**src/rtl/cpu_controller.sv**
```systemverilog
// cpu_controller: multi-cycle instruction sequencer.
// Walks IDLE -> FETCH -> DECODE -> EXEC -> (WB) -> FETCH and owns the
// program counter, the instruction register, the retired-instruction count
// and a sticky fault code. HALT is terminal until reset.
module cpu_controller #(
    parameter logic [31:0] RESET_PC      = 32'h0000_0000,
    parameter int          FETCH_TIMEOUT = 16
) (
    input  logic        clk,
    input  logic        rst,
    input  logic        start,
    output logic        imem_req,
    output logic [31:0] imem_addr,
    input  logic        imem_ready,
    input  logic [31:0] imem_rdata,
    output logic [31:0] ir,
    input  logic        is_branch,
    input  logic        is_jump,
    input  logic [31:0] imm,
    input  logic        alu_zero,
    output logic        rf_we,
    output logic [31:0] pc,
    output logic [2:0]  state,
    output logic        halted,
    output logic [1:0]  fault,
    output logic [31:0] retired
);

    localparam logic [2:0] S_IDLE   = 3'd0;
    localparam logic [2:0] S_FETCH  = 3'd1;
    localparam logic [2:0] S_DECODE = 3'd2;
    localparam logic [2:0] S_EXEC   = 3'd3;
    localparam logic [2:0] S_WB     = 3'd4;
    localparam logic [2:0] S_HALT   = 3'd5;

    localparam logic [1:0] FAULT_NONE    = 2'd0;
    localparam logic [1:0] FAULT_ILLEGAL = 2'd1;
    localparam logic [1:0] FAULT_TIMEOUT = 2'd2;

    // Highest opcode the datapath implements.
    localparam logic [5:0] OPCODE_MAX = 6'd6;

    // Wait count seen in the last FETCH cycle allowed before timing out.
    localparam logic [7:0] WAIT_LAST = 8'(FETCH_TIMEOUT - 1);

    // Wait cycles spent in the current FETCH.
    logic [7:0] wait_cnt;
    // Cleared by reset and set on the first clock edge afterwards, so a start
    // pulse that overlaps reset release cannot launch execution.
    logic       armed;

    // Status outputs are pure decodes of the current state.
    always_comb begin
        imem_req  = (state == S_FETCH);
        imem_addr = pc;
        rf_we     = (state == S_WB);
        halted    = (state == S_HALT);
    end

    // Sequencer: state transitions and all architectural register updates.
    // NOTE: every register here is written with <= so all of them update from
    // the same pre-edge values; a blocking = would let later lines see
    // half-updated state.
    always_ff @(posedge clk or posedge rst) begin
        if (rst) begin
            state    <= S_IDLE;
            pc       <= RESET_PC;
            ir       <= 32'h0000_0000;
            retired  <= 32'h0000_0000;
            fault    <= FAULT_NONE;
            wait_cnt <= 8'd0;
            armed    <= 1'b0;
        end else begin
            armed <= 1'b1;
            case (state)
                S_IDLE: begin
                    if (start && armed) begin
                        state    <= S_FETCH;
                        wait_cnt <= 8'd0;
                    end
                end
                S_FETCH: begin
                    if (imem_ready) begin
                        ir    <= imem_rdata;
                        state <= S_DECODE;
                    end else if (wait_cnt == WAIT_LAST) begin
                        state <= S_HALT;
                        if (fault == FAULT_NONE) fault <= FAULT_TIMEOUT;
                    end else begin
                        wait_cnt <= wait_cnt + 8'd1;
                    end
                end
                S_DECODE: begin
                    if (ir[31:26] <= OPCODE_MAX) begin
                        state <= S_EXEC;
                    end else begin
                        state <= S_HALT;
                        if (fault == FAULT_NONE) fault <= FAULT_ILLEGAL;
                    end
                end
                S_EXEC: begin
                    if (is_jump || is_branch) begin
                        if (is_jump)
                            pc <= {pc[31:28], ir[25:0], 2'b00};
                        else if (alu_zero)
                            pc <= pc + 32'd4 + (imm << 2);
                        else
                            pc <= pc + 32'd4;
                        retired  <= retired + 32'd1;
                        state    <= S_FETCH;
                        wait_cnt <= 8'd0;
                    end else begin
                        state <= S_WB;
                    end
                end
                S_WB: begin
                    pc       <= pc + 32'd4;
                    retired  <= retired + 32'd1;
                    state    <= S_FETCH;
                    wait_cnt <= 8'd0;
                end
                S_HALT: begin
                    state <= S_HALT;
                end
                default: begin
                    // Codes 6 and 7 are never entered legitimately.
                    state <= S_HALT;
                    if (fault == FAULT_NONE) fault <= FAULT_ILLEGAL;
                end
            endcase
        end
    end

endmodule
```
**config.mk**
```make
export PLATFORM = asap7
export DESIGN_NAME = cpu_controller
export DESIGN_NICKNAME = d
export VERILOG_FILES = /design/src/rtl/cpu_controller.sv
export SDC_FILE = /design/constraint.sdc
export NUM_CORES = 1
export LEC_CHECK = 0
export BUFFER_PORTS_ARGS = -buffer_cell BUFx4_ASAP7_75t_R
export CAP_MARGIN = 20
export CORE_MARGIN = 1
export CORE_UTILIZATION = 58
export CORNER = WC
export CTS_CLUSTER_SIZE = 16
export DETAILED_ROUTE_END_ITERATION = 12
export HOLD_SLACK_MARGIN = 5.0
export PLACE_DENSITY = 0.83
export SLEW_MARGIN = 0
export SYNTH_ARGS = -nofsm -noshare
export SYNTH_HDL_FRONTEND = slang
export SYNTH_SLANG_ARGS = --single-unit
```
**constraint.sdc**
```tcl
# times in ps, capacitances in fF
create_clock -name clk -period 1040 [get_ports clk]
set_clock_uncertainty 5 [all_clocks]
set_input_delay 0 -clock clk [delete_from_list [all_inputs] [get_ports clk]]
set_output_delay 0 -clock clk [all_outputs]
set_load 5 [all_outputs]
```
==> results by group, run 1 <==
Clocking
  – Postcts setup bufs: 0
  – Sink Count: 108
  – Worst-path clk slew: 54 ps
  – CTS hold repair buffers: 118
  – H-tree levels: 3
  – Root Driver: BUFx4
  – CTS max path bufs: 2
  – CTS resizes: 0
  – CTS tree: done
  – Number of CTS-inserted buffers: 9
  – Worst-Skew Late Latency: between 100 and 150 ps

Yosys
  – Syn Inst Count: 1219
  – Count leader, synth: INVx1
  – Avg Cell Area, Syn: ~0.12 um^2
  – FF+latch count, synth: around 110
  – Commonest cells post-synth: 149 x INVx1, 132 x AO21x1, 108 x DFFASRHQNx1
  – Synth top area share: 0.271
  – Asr flop ratio synth: 1.00
  – Area leader, netlist: DFFASRHQNx1
  – Dominant synthesized flop cell: DFFASRHQNx1
  – Largest cells by area after synthesis: DFFASRHQNx1 27%, XNOR2x2 8.0%, AO21x1 7.6%
  – Synth cell types: 44
  – Sequential fraction of the synthesis area: 0.271
  – Synthesized cell area: approximately 150 um^2
  – Yosys warning count: 1

Cells and area
  – # diodes: 0
  – Layout cell share with drive strength beyond 1: 0.429
  – Post-route design area: 185 um^2
  – NumNets Final: 1652
  – Final core occ: 0.722
  – Area Growth Syn to Fin: 22.5%

Setup path
  – Crit path kind: reg2reg
  – CP Launch Type: flop
  – Worst Path Arrival: 1008 ps
  – FF-to-FF End: imem_addr[26]
  – Worst path slowest cell: DFFASRHQNx1
  – Crit-path cells: OR4x1 > BUFx2 > XNOR2x2 > XNOR2x2 > OR5x1 > AND4x1 > OA21x2 > AND4x1 > OR5x1 > NAND3x1 > OA21x2 > AO22x1
  – R2R Path Start: imem_addr[3]
  – Critical path required time: 1108 ps
  – Max incr delay on CP: 148 ps
  – Worst reg-to-reg path cell count: 12
  – Crit end category: flop
  – Worst-path maximum fanout: 23
  – Worst path top cell family by delay: simple AND/OR/NAND/NOR gates
  – CP Buf/Inv Count: 1
  – Worst reg2reg setup slack: 100 ps

Hold path
  – HP Class: in2reg
  – Hold depth: 5
  – Hold_sp: imem_rdata[25]
  – Hold path endpoint: ir[25]

Die
  – Total I/O pin count: roughly 210
  – Starting Density: 0.590
  – Die H: 18.1 um
  – Die area: 329 um^2
  – FP Rows: 59
  – Die X: 18.1 um
  – Core Box Area: 256 um^2

Global routing
  – Largest net degree at the start of global routing: slightly above 70
  – Vias in the first global route: 12000
  – M2 Use GR: 0.322
  – First-pass GRT wire length: 6020 um
  – GR peak layer: M2
  – Overall Global Routing Usage: 0.142
  – Grt ovf: 0
  – GRT M4 Usage: 0.0540
  – M3 Usage GRT: 0.290

Route
  – DRT iter0 DRCs: 322
  – DR DRC count: 0
  – ANT nets after route: 0
  – WL/cell: around 2.3 um
  – Total Routed Length: 3980 um
  – TritonRoute pass-1 iters: 5
  – Via Count: between 10000 and 15000
  – Via density: 7.81

Timing
  – Hold Fails Final Rpt: 0
  – Slew Viols, Final: 0
  – FMAX: 1060 MHz
  – Slew @ Worst Pin: 270 ps
  – Final min period: 940 ps
  – Final Setup Violations: 0
  – Hold_ws: ~8.5 ps
  – Fin crit share: 0.904
  – RSZ-0062 raised after global routing: no
  – Rel. slew slack: 0.158
  – TNS Setup: 0 ps

Power
  – Pwr Density: 4880 nW/um^2
  – VDD IR max: 0.00234 V
  – LEAKAGE: 1970 nW

Placement
  – Post-DP HPWL: ~2900 um
  – Area after DPL: between 150 and 200 um^2
  – I/O Buffers: 200
  – GP Congestion: roughly 0.63

Job
  – Max-Cap Viols: 0

Status
  – Status: finished, final reports clean
-- stage by stage --
stage / setup WS [ps] / total power, mW / instances
final: 100 / 0.905 / 1702
after CTS: 116 / 0.895 / 1691
after global routing: 90.9 / 0.932 / 1702
after detailed placement: 123 / 0.817 / 1557
after floorplan: 158 / 0.703 / 1330
after global placement: 131 / 0.812 / 1557
-- worst max-delay path by stage --
stage                 startpoint            end  cells after the start
floorplan               state[2]    retired[28]                     12
global placement    imem_addr[3]  imem_addr[26]                     12
detailed placement  imem_addr[3]  imem_addr[26]                     12
CTS                 imem_addr[3]  imem_addr[26]                     12
global route        imem_addr[3]  imem_addr[28]                     12
finish              imem_addr[3]  imem_addr[26]                     12
-- cell type report --
| class | instances | area [um^2] |
|---|---|---|
| well taps | 118 | 3.44 |
| repair buffers | 343 | 30.9 |
| clock inverters | 6 | 1.34 |
| inverters | 150 | 6.62 |
| clock buffers | 10 | 1.09 |
| fillers | 1282 | 71.2 |
| flip-flops and latches | 108 | 40.9 |
| tie cells | 113 | 4.94 |
| multi-input cells | 854 | 95.9 |
-- per-layer routing --
metal,wire [um],vias to the layer above
M5,112,0
M6,0,0
M7,0,-
M2,1280,7127
M3,1940,1203
M1,-,4830
M4,638,137
-- worst min-delay path, stage by stage --
cell	delay [ps]
BUFx2	24
BUFx4	37
BUFx2	28
OA21x2	34
BUFx2	26
-- kinds of logic after synthesis --
kind of cell,after synthesis,synth area share
compound gates,397,0.302
xor+xnor,87,0.0924
fa+ha+maj,12,0.0114
buf+inv,255,0.0942
flops,108,0.271
other cells,2,0.000579
simple gates,358,0.228
-- power by group --
group | internal, mW | total (mW) | switching [mW]
Combinational | 0.320 | 0.665 | 0.343
Sequential | 0.140 | 0.183 | 0.0422
Clock | 0.0190 | 0.0570 | 0.0380
Total | 0.480 | 0.905 | 0.423
-- layout by cell type (no fill, tap or decap), types with 7 or more instances in the layout --
| cell type | count |
|---|---|
| AND4x1 | 17 |
| OAI21x1 | 43 |
| OR3x1 | 62 |
| BUFx2 | 140 |
| OA21x2 | 97 |
| OA31x2 | 10 |
| XOR2x2 | 11 |
| TIEHIx1 | 109 |
| OR2x2 | 27 |
| AO32x1 | 7 |
| AOI21x1 | 17 |
| OAI22x1 | 10 |
| AO211x2 | 9 |
| AO21x1 | 132 |
| NAND2x1 | 55 |
| OR4x1 | 23 |
| INVx1 | 148 |
| XNOR2x2 | 75 |
| DFFASRHQNx1 | 108 |
| AO221x1 | 12 |
| NOR3x1 | 12 |
| AND2x2 | 42 |
| AO22x1 | 7 |
| OR5x1 | 13 |
| NOR2x1 | 36 |
| AND3x1 | 49 |
| OA211x2 | 24 |
| MAJx2 | 10 |
| BUFx4 | 209 |
| AOI22x1 | 10 |
| NAND3x1 | 16 |
-- registers in the layout (all words and copies together), names as in the netlist --
name       flops
armed          1
fault          2
imem_addr     30
ir            32
retired       32
state          3
wait_cnt       8
Note: power is estimated with default switching activity, not from simulation.
==> run 2: changes to the inputs <==
--- a/config.mk
+++ b/config.mk
@@ -7,6 +7,7 @@
 export LEC_CHECK = 0
 export BUFFER_PORTS_ARGS = -buffer_cell BUFx4_ASAP7_75t_R
 export CAP_MARGIN = 20
+export CORE_ASPECT_RATIO = 0.75
 export CORE_MARGIN = 1
 export CORE_UTILIZATION = 58
 export CORNER = WC
==> run 2 against run 1 <==
Sequential power is essentially flat. Critical path depth shrank 1. Cell count grew 0.12%. First-iteration DRC count grew 8.4%. Sequential cell count is the same. Via count grew 1.1%. Routed wire length grew 2.7%. Register-to-register slack gained 20 ps. Die area grew 0.21%. Clock power shrank 3.5%. Count of clock-buffer cells in the layout is the same. Largest power group unchanged. Highest routed layer is now M6.
==> results by group, run 2 (synthesized netlist as in run 1, its figures left out) <==
Status
  – Status: finished, final reports clean (unchanged)

Route
  – DR DRC count: 0 (unchanged)
  – WL/cell: 2.40 um (was 2.34 um)
  – DRT iter0 DRCs: 349 (was 322)
  – TritonRoute pass-1 iters: 4 (was 5)
  – Total Routed Length: 4080 um (was 3980 um)
  – Via Count: 13400 (was 13300)
  – ANT nets after route: 0 (unchanged)
  – Via density: 7.89 (was 7.81)

Timing
  – Final min period: 919 ps (was 940 ps)
  – Final Worst Setup Slack: 121 ps (was 100 ps)
  – Slew @ Worst Pin: 261 ps (was 270 ps)
  – Hold_ws: 9.91 ps (was 8.52 ps)
  – FMAX: 1090 MHz (was 1060 MHz)
  – Final Setup Violations: 0 (unchanged)
  – Fin crit share: 0.884 (was 0.904)
  – Slew Viols, Final: 0 (unchanged)
  – Rel. slew slack: 0.183 (was 0.158)
  – TNS Setup: 0 ps (unchanged)
  – Hold Fails Final Rpt: 0 (unchanged)
  – RSZ-0062 raised after global routing: no (unchanged)

Cells and area
  – NumNets Final: 1670 (was 1652)
  – Seq. cell area: 40.9 um^2 (unchanged)
  – Finished Layout Cells: 1704 (was 1702)
  – Commonest non-fill, non-tap cells in the layout: 209 x BUFx4, 157 x BUFx2, 148 x INVx1 (was 209 x BUFx4, 148 x INVx1, 140 x BUFx2)
  – Filler Cell Count: 1266 (was 1282)
  – # diodes: 0 (unchanged)
  – Layout cell share with drive strength beyond 1: 0.435 (was 0.429)
  – Area Growth Syn to Fin: 22.9% (was 22.5%)
  – Most common cell after layout, fill and taps aside: BUFx4 (unchanged)
  – Multi-input combinational cell area: 95.9 um^2 (unchanged)

Setup path
  – Worst-path maximum fanout: 10 (was 23)
  – Worst Path Arrival: 989 ps (was 1008 ps)
  – Critical path required time: 1110 ps (was 1108 ps)
  – CP Launch Type: flop (unchanged)
  – Crit end category: flop (unchanged)
  – Crit path kind: reg2reg (unchanged)
  – Worst reg-to-reg path cell count: 11 (was 12)

Placement
  – Placed Cells incl. Taps: 1543 (was 1557)
  – Post-place setup slack: 143 ps (was 123 ps)
  – Post-DP HPWL: 2890 um (was 2870 um)
  – I/O Buffers: 200 (unchanged)
  – GP Congestion: 0.604 (was 0.628)

Die
  – Die H: 16.0 um (was 18.1 um)
  – Starting Density: 0.591 (was 0.590)
  – Core Box Area: 256 um^2 (about the same)
  – Die area: 330 um^2 (was 329 um^2)
  – Die X: 20.6 um (was 18.1 um)
  – FP Rows: 51 (was 59)
  – Total I/O pin count: 207 (unchanged)

Global routing
  – Overall Global Routing Usage: 0.145 (was 0.142)
  – First-pass GRT wire length: 6200 um (was 6020 um)
  – Grt ovf: 0 (unchanged)
  – Largest net degree at the start of global routing: 56 (was 72)
  – Vias in the first global route: 12000 (about the same)

Clocking
  – CTS hold repair buffers: 135 (was 118)
  – Number of CTS-inserted buffers: 9 (unchanged)
  – Worst-Skew Late Latency: 106 ps (was 104 ps)
  – H-tree levels: 3 (unchanged)
  – CTS tree: done (unchanged)
  – CTS max path bufs: 2 (unchanged)
  – Sink Count: 108 (unchanged)
  – Root Driver: BUFx4 (unchanged)
  – Worst-path clk slew: 51 ps (was 54 ps)
  – Postcts setup bufs: 0 (unchanged)

Power
  – LEAKAGE: 1990 nW (was 1970 nW)
  – Pwr Density: 4890 nW/um^2 (was 4880 nW/um^2)
  – VDD IR max: 0.00167 V (was 0.00234 V)

Hold path
  – Hold depth: 5 (unchanged)
  – HP Class: in2reg (unchanged)

Job
  – Max-Cap Viols: 0 (unchanged)
-- run 2: changes by cell type in the layout (fill, tap and decap cells not counted) --
cell,change
CKINVDCx8,-1
BUFx2,+17
INVx3,+2
BUFx5,-1
INVx6,+1
INVx5,-2
BUFx3,+1
BUFx8,+1
-- run 2: cell type report --
class	count	area share
Clock buffer	10	0.00588
Clock inverter	6	0.00581
Inverter	150	0.0356
Multi-Input combinational cell	854	0.516
Sequential cell	108	0.220
Tap cell	102	0.0160
Tie cell	113	0.0266
Timing Repair Buffer	361	0.174
-- run 2: metal layers --
layer,vias to the layer above,wire (um),global-route usage
M2,7191,1350,0.342
M3,1216,1990,0.290
M6,0,1,0
M5,4,128,0.0303
M1,4864,-,-
M4,166,616,0.0443
M7,-,0,0
-- run 2: metrics by stage --
| step | util | cell area (um^2) | total power, mW |
|---|---|---|---|
| after floorplan | - | 156 | 0.703 |
| after global placement | 0.676 | 173 | 0.812 |
| after detailed placement | 0.676 | 173 | 0.819 |
| after CTS | 0.724 | 185 | 0.898 |
| after global routing | 0.727 | 186 | 0.935 |
| final | 0.727 | 186 | 0.908 |
-- run 2: worst max-delay path, cell delays in order, from the launching register on --
cell and delay (ps):
DFFASRHQNx1 137, NAND2x1 51, OR2x2 70, AO211x2 61, OR4x1 86, OR5x1 103, OR4x1 82, OR3x1 67
OR5x1 100, OR3x1 62, OA21x2 43, NOR2x1 16
-- run 2: path summary, 6_finish.rpt --
check                                from            end  slack (ps)
max in group asynchronous             rst  imem_addr[29]         898
setup reg to reg                 state[1]    retired[28]         121
hold reg to reg                  fault[0]       fault[0]          77
setup / recovery                 state[1]    retired[28]         121
min in group asynchronous             rst         ir[30]          28
hold / removal             imem_rdata[15]         ir[15]          10
-- run 2: where the power goes --
group | leakage [nW] | switching, mW | total [mW] | internal [mW]
registers | 269 | 0.0408 | 0.182 | 0.140
logic | 1690 | 0.348 | 0.671 | 0.322
clock network | 29.5 | 0.0367 | 0.0550 | 0.0183
total | 1990 | 0.425 | 0.908 | 0.481
==> run 3: changes to the inputs <==
--- a/config.mk
+++ b/config.mk
@@ -7,14 +7,17 @@
 export LEC_CHECK = 0
 export BUFFER_PORTS_ARGS = -buffer_cell BUFx4_ASAP7_75t_R
 export CAP_MARGIN = 20
-export CORE_ASPECT_RATIO = 0.75
+export CELL_PAD_IN_SITES_DETAIL_PLACEMENT = 1
+export CELL_PAD_IN_SITES_GLOBAL_PLACEMENT = 2
+export CORE_ASPECT_RATIO = 1.25
 export CORE_MARGIN = 1
-export CORE_UTILIZATION = 58
+export CORE_UTILIZATION = 37
 export CORNER = WC
 export CTS_CLUSTER_SIZE = 16
 export DETAILED_ROUTE_END_ITERATION = 12
 export HOLD_SLACK_MARGIN = 5.0
-export PLACE_DENSITY = 0.83
+export PLACE_DENSITY_LB_ADDON = 0.1
+export REMOVE_ABC_BUFFERS = 1
 export SLEW_MARGIN = 0
 export SYNTH_ARGS = -nofsm -noshare
 export SYNTH_HDL_FRONTEND = slang
==> run 3 against run 2 <==
Critical path depth grew 1. Sequential cell count is the same. Setup slack lost 5.4 ps. Sequential power is essentially flat. Die area grew 50%. Non-clock buffer count shrank 49. First-iteration DRC count shrank 12%. Critical endpoint is now imem_addr[28]. Highest routed layer is now M5.
==> results by group, run 3 (synthesized netlist as in run 1, its figures left out) <==
Status
  – Status: finished, final reports clean (unchanged)

Placement
  – Post-DP HPWL: 3400 um (was 2890 um)
  – Post-place setup slack: 127 ps (was 143 ps)
  – I/O Buffers: 200 (unchanged)
  – GP Congestion: 0.583 (was 0.604)

Die
  – Core Box Area: 404 um^2 (was 256 um^2)
  – Starting Density: 0.374 (was 0.591)
  – Die H: 24.6 um (was 16.0 um)
  – Die X: 20.1 um (was 20.6 um)
  – Total I/O pin count: 207 (unchanged)
  – Die area: 494 um^2 (was 330 um^2)
  – FP Rows: 83 (was 51)

Route
  – ANT nets after route: 0 (unchanged)
  – M4 WL: 354 um (was 616 um)
  – DR DRC count: 0 (unchanged)
  – Via Count: 13000 (was 13400)
  – Via density: 7.53 (was 7.89)
  – Total Routed Length: 4460 um (was 4080 um)
  – TritonRoute pass-1 iters: 6 (was 4)
  – M3 WL post-DR: 2270 um (was 1990 um)
  – DRT iter0 DRCs: 308 (was 349)
  – WL/cell: 2.60 um (was 2.40 um)
  – M2 wire length: 1720 um (was 1350 um)

Clocking
  – Number of CTS-inserted buffers: 9 (unchanged)
  – Postcts setup bufs: 0 (unchanged)
  – CTS tree: done (unchanged)
  – H-tree levels: 3 (unchanged)
  – CTS hold repair buffers: 94 (was 135)
  – Root Driver: BUFx8 (was BUFx4)
  – Worst-path clk slew: 30 ps (was 51 ps)
  – CTS resizes: 0
  – Worst-Skew Late Latency: 86 ps (was 106 ps)
  – CTS max path bufs: 2 (unchanged)
  – Sink Count: 108 (unchanged)

Hold path
  – HP Class: in2reg (unchanged)
  – Hold_sp: imem_rdata[10] (was imem_rdata[15])
  – Hold depth: 4 (was 5)
  – Hold path endpoint: ir[10] (was ir[15])

Timing
  – Hold Fails Final Rpt: 0 (unchanged)
  – Final min period: 925 ps (was 919 ps)
  – Final Setup Violations: 0 (unchanged)
  – Slew Viols, Final: 0 (unchanged)
  – Rel. slew slack: 0.138 (was 0.183)
  – Fin crit share: 0.889 (was 0.884)
  – TNS Setup: 0 ps (unchanged)
  – Final Worst Setup Slack: 115 ps (was 121 ps)
  – FMAX: 1080 MHz (was 1090 MHz)
  – Slew @ Worst Pin: 276 ps (was 261 ps)
  – RSZ-0062 raised after global routing: no (unchanged)

Global routing
  – Overall Global Routing Usage: 0.108 (was 0.145)
  – Largest net degree at the start of global routing: 77 (was 56)
  – First-pass GRT wire length: 6750 um (was 6200 um)
  – Grt ovf: 0 (unchanged)
  – Vias in the first global route: 12100 (was 12000)

Setup path
  – Crit path kind: reg2reg (unchanged)
  – R2R Path Start: imem_addr[3] (was state[1])
  – Critical path required time: 1093 ps (was 1110 ps)
  – Crit end category: flop (unchanged)
  – Worst reg-to-reg path cell count: 12 (was 11)
  – Worst-path maximum fanout: 23 (was 10)
  – CP Launch Type: flop (unchanged)
  – FF-to-FF End: imem_addr[28] (was retired[28])
  – Worst reg2reg setup slack: 115 ps (was 121 ps)
  – Worst Path Arrival: 978 ps (was 989 ps)

Power
  – VDD IR max: 0.00170 V (was 0.00167 V)
  – Pwr Density: 4950 nW/um^2 (was 4890 nW/um^2)
  – LEAKAGE: 1960 nW (was 1990 nW)

Cells and area
  – Area Growth Syn to Fin: 22.0% (was 22.9%)
  – Layout cell share with drive strength beyond 1: 0.418 (was 0.435)
  – Filler Cell Count: 2787 (was 1266)
  – NumNets Final: 1621 (was 1670)
  – # diodes: 0 (unchanged)
  – Most common cell after layout, fill and taps aside: BUFx4 (unchanged)
  – Commonest non-fill, non-tap cells in the layout: 200 x BUFx4, 147 x INVx1, 132 x AO21x1 (was 209 x BUFx4, 157 x BUFx2, 148 x INVx1)

Job
  – Max-Cap Viols: 0 (unchanged)
==> run 3: cell count changes in the layout (fill, tap and decap cells not counted), sizes merged <==
cell / before / now
INV: 154 / 155
CKINVDC: 2 / 0
BUF: 371 / 323
==> run 3: layer usage <==
layer / up-vias / track usage / share of wire
M6: 0 / 0 / 0
M3: 674 / 0.230 / 0.51
M1: 4767 / - / -
M4: 117 / 0.0288 / 0.079
M5: 0 / 0.0230 / 0.025
M2: 7394 / 0.242 / 0.39
M7: - / 0 / 0
==> run 3: critical path, cell delays in order, from the launching register on <==
cell and delay, ps:
DFFASRHQNx1 140, OR4x1 114, BUFx3 82, OR4x1 84
XNOR2x2 57, AND3x1 34, NOR3x1 39, OA21x2 46
AO221x1 75, AOI211x1 67, OR4x1 76, NAND2x1 25
AO211x2 43
==> run 3: per-stage QoR <==
stage	instance area, um^2	total power, mW	utilization	hold slack, ps	cells
2_1_floorplan	148	0.672	-	9.85	1225
3_3_place_gp	175	0.826	0.433	42.4	1609
3_5_place_dp	175	0.829	0.433	43.0	1609
4_1_cts	184	0.917	0.456	6.78	1719
5_1_grt	184	0.949	0.456	6.26	1719
6_report	184	0.913	0.456	10.5	1719
==> run 3: final cells by class <==
class / count / area [um^2] / area share
multi-input combinational: 854 / 95.9 / 0.520
sequential: 108 / 40.9 / 0.222
timing repair buffer: 312 / 28.7 / 0.156
inverter: 150 / 6.63 / 0.0360
tie: 113 / 4.94 / 0.0268
tap: 166 / 4.84 / 0.0262
clock buffer: 11 / 1.95 / 0.0106
clock inverter: 5 / 0.510 / 0.00277
==> run 3: how the worst max path moves through the flow <==
| stage | endpoint | from |
|---|---|---|
| after global placement | imem_addr[28] | imem_addr[3] |
| after CTS | imem_addr[26] | imem_addr[3] |
| final | imem_addr[28] | imem_addr[3] |
| after global routing | imem_addr[28] | imem_addr[3] |
| after floorplan | imem_addr[31] | imem_addr[2] |
| after detailed placement | imem_addr[28] | imem_addr[3] |
==> run 3: where the power goes <==
part	total [mW]	switching, mW	internal, mW
Clock	0.0684	0.0371	0.0312
Sequential	0.182	0.0406	0.141
Combinational	0.663	0.344	0.317
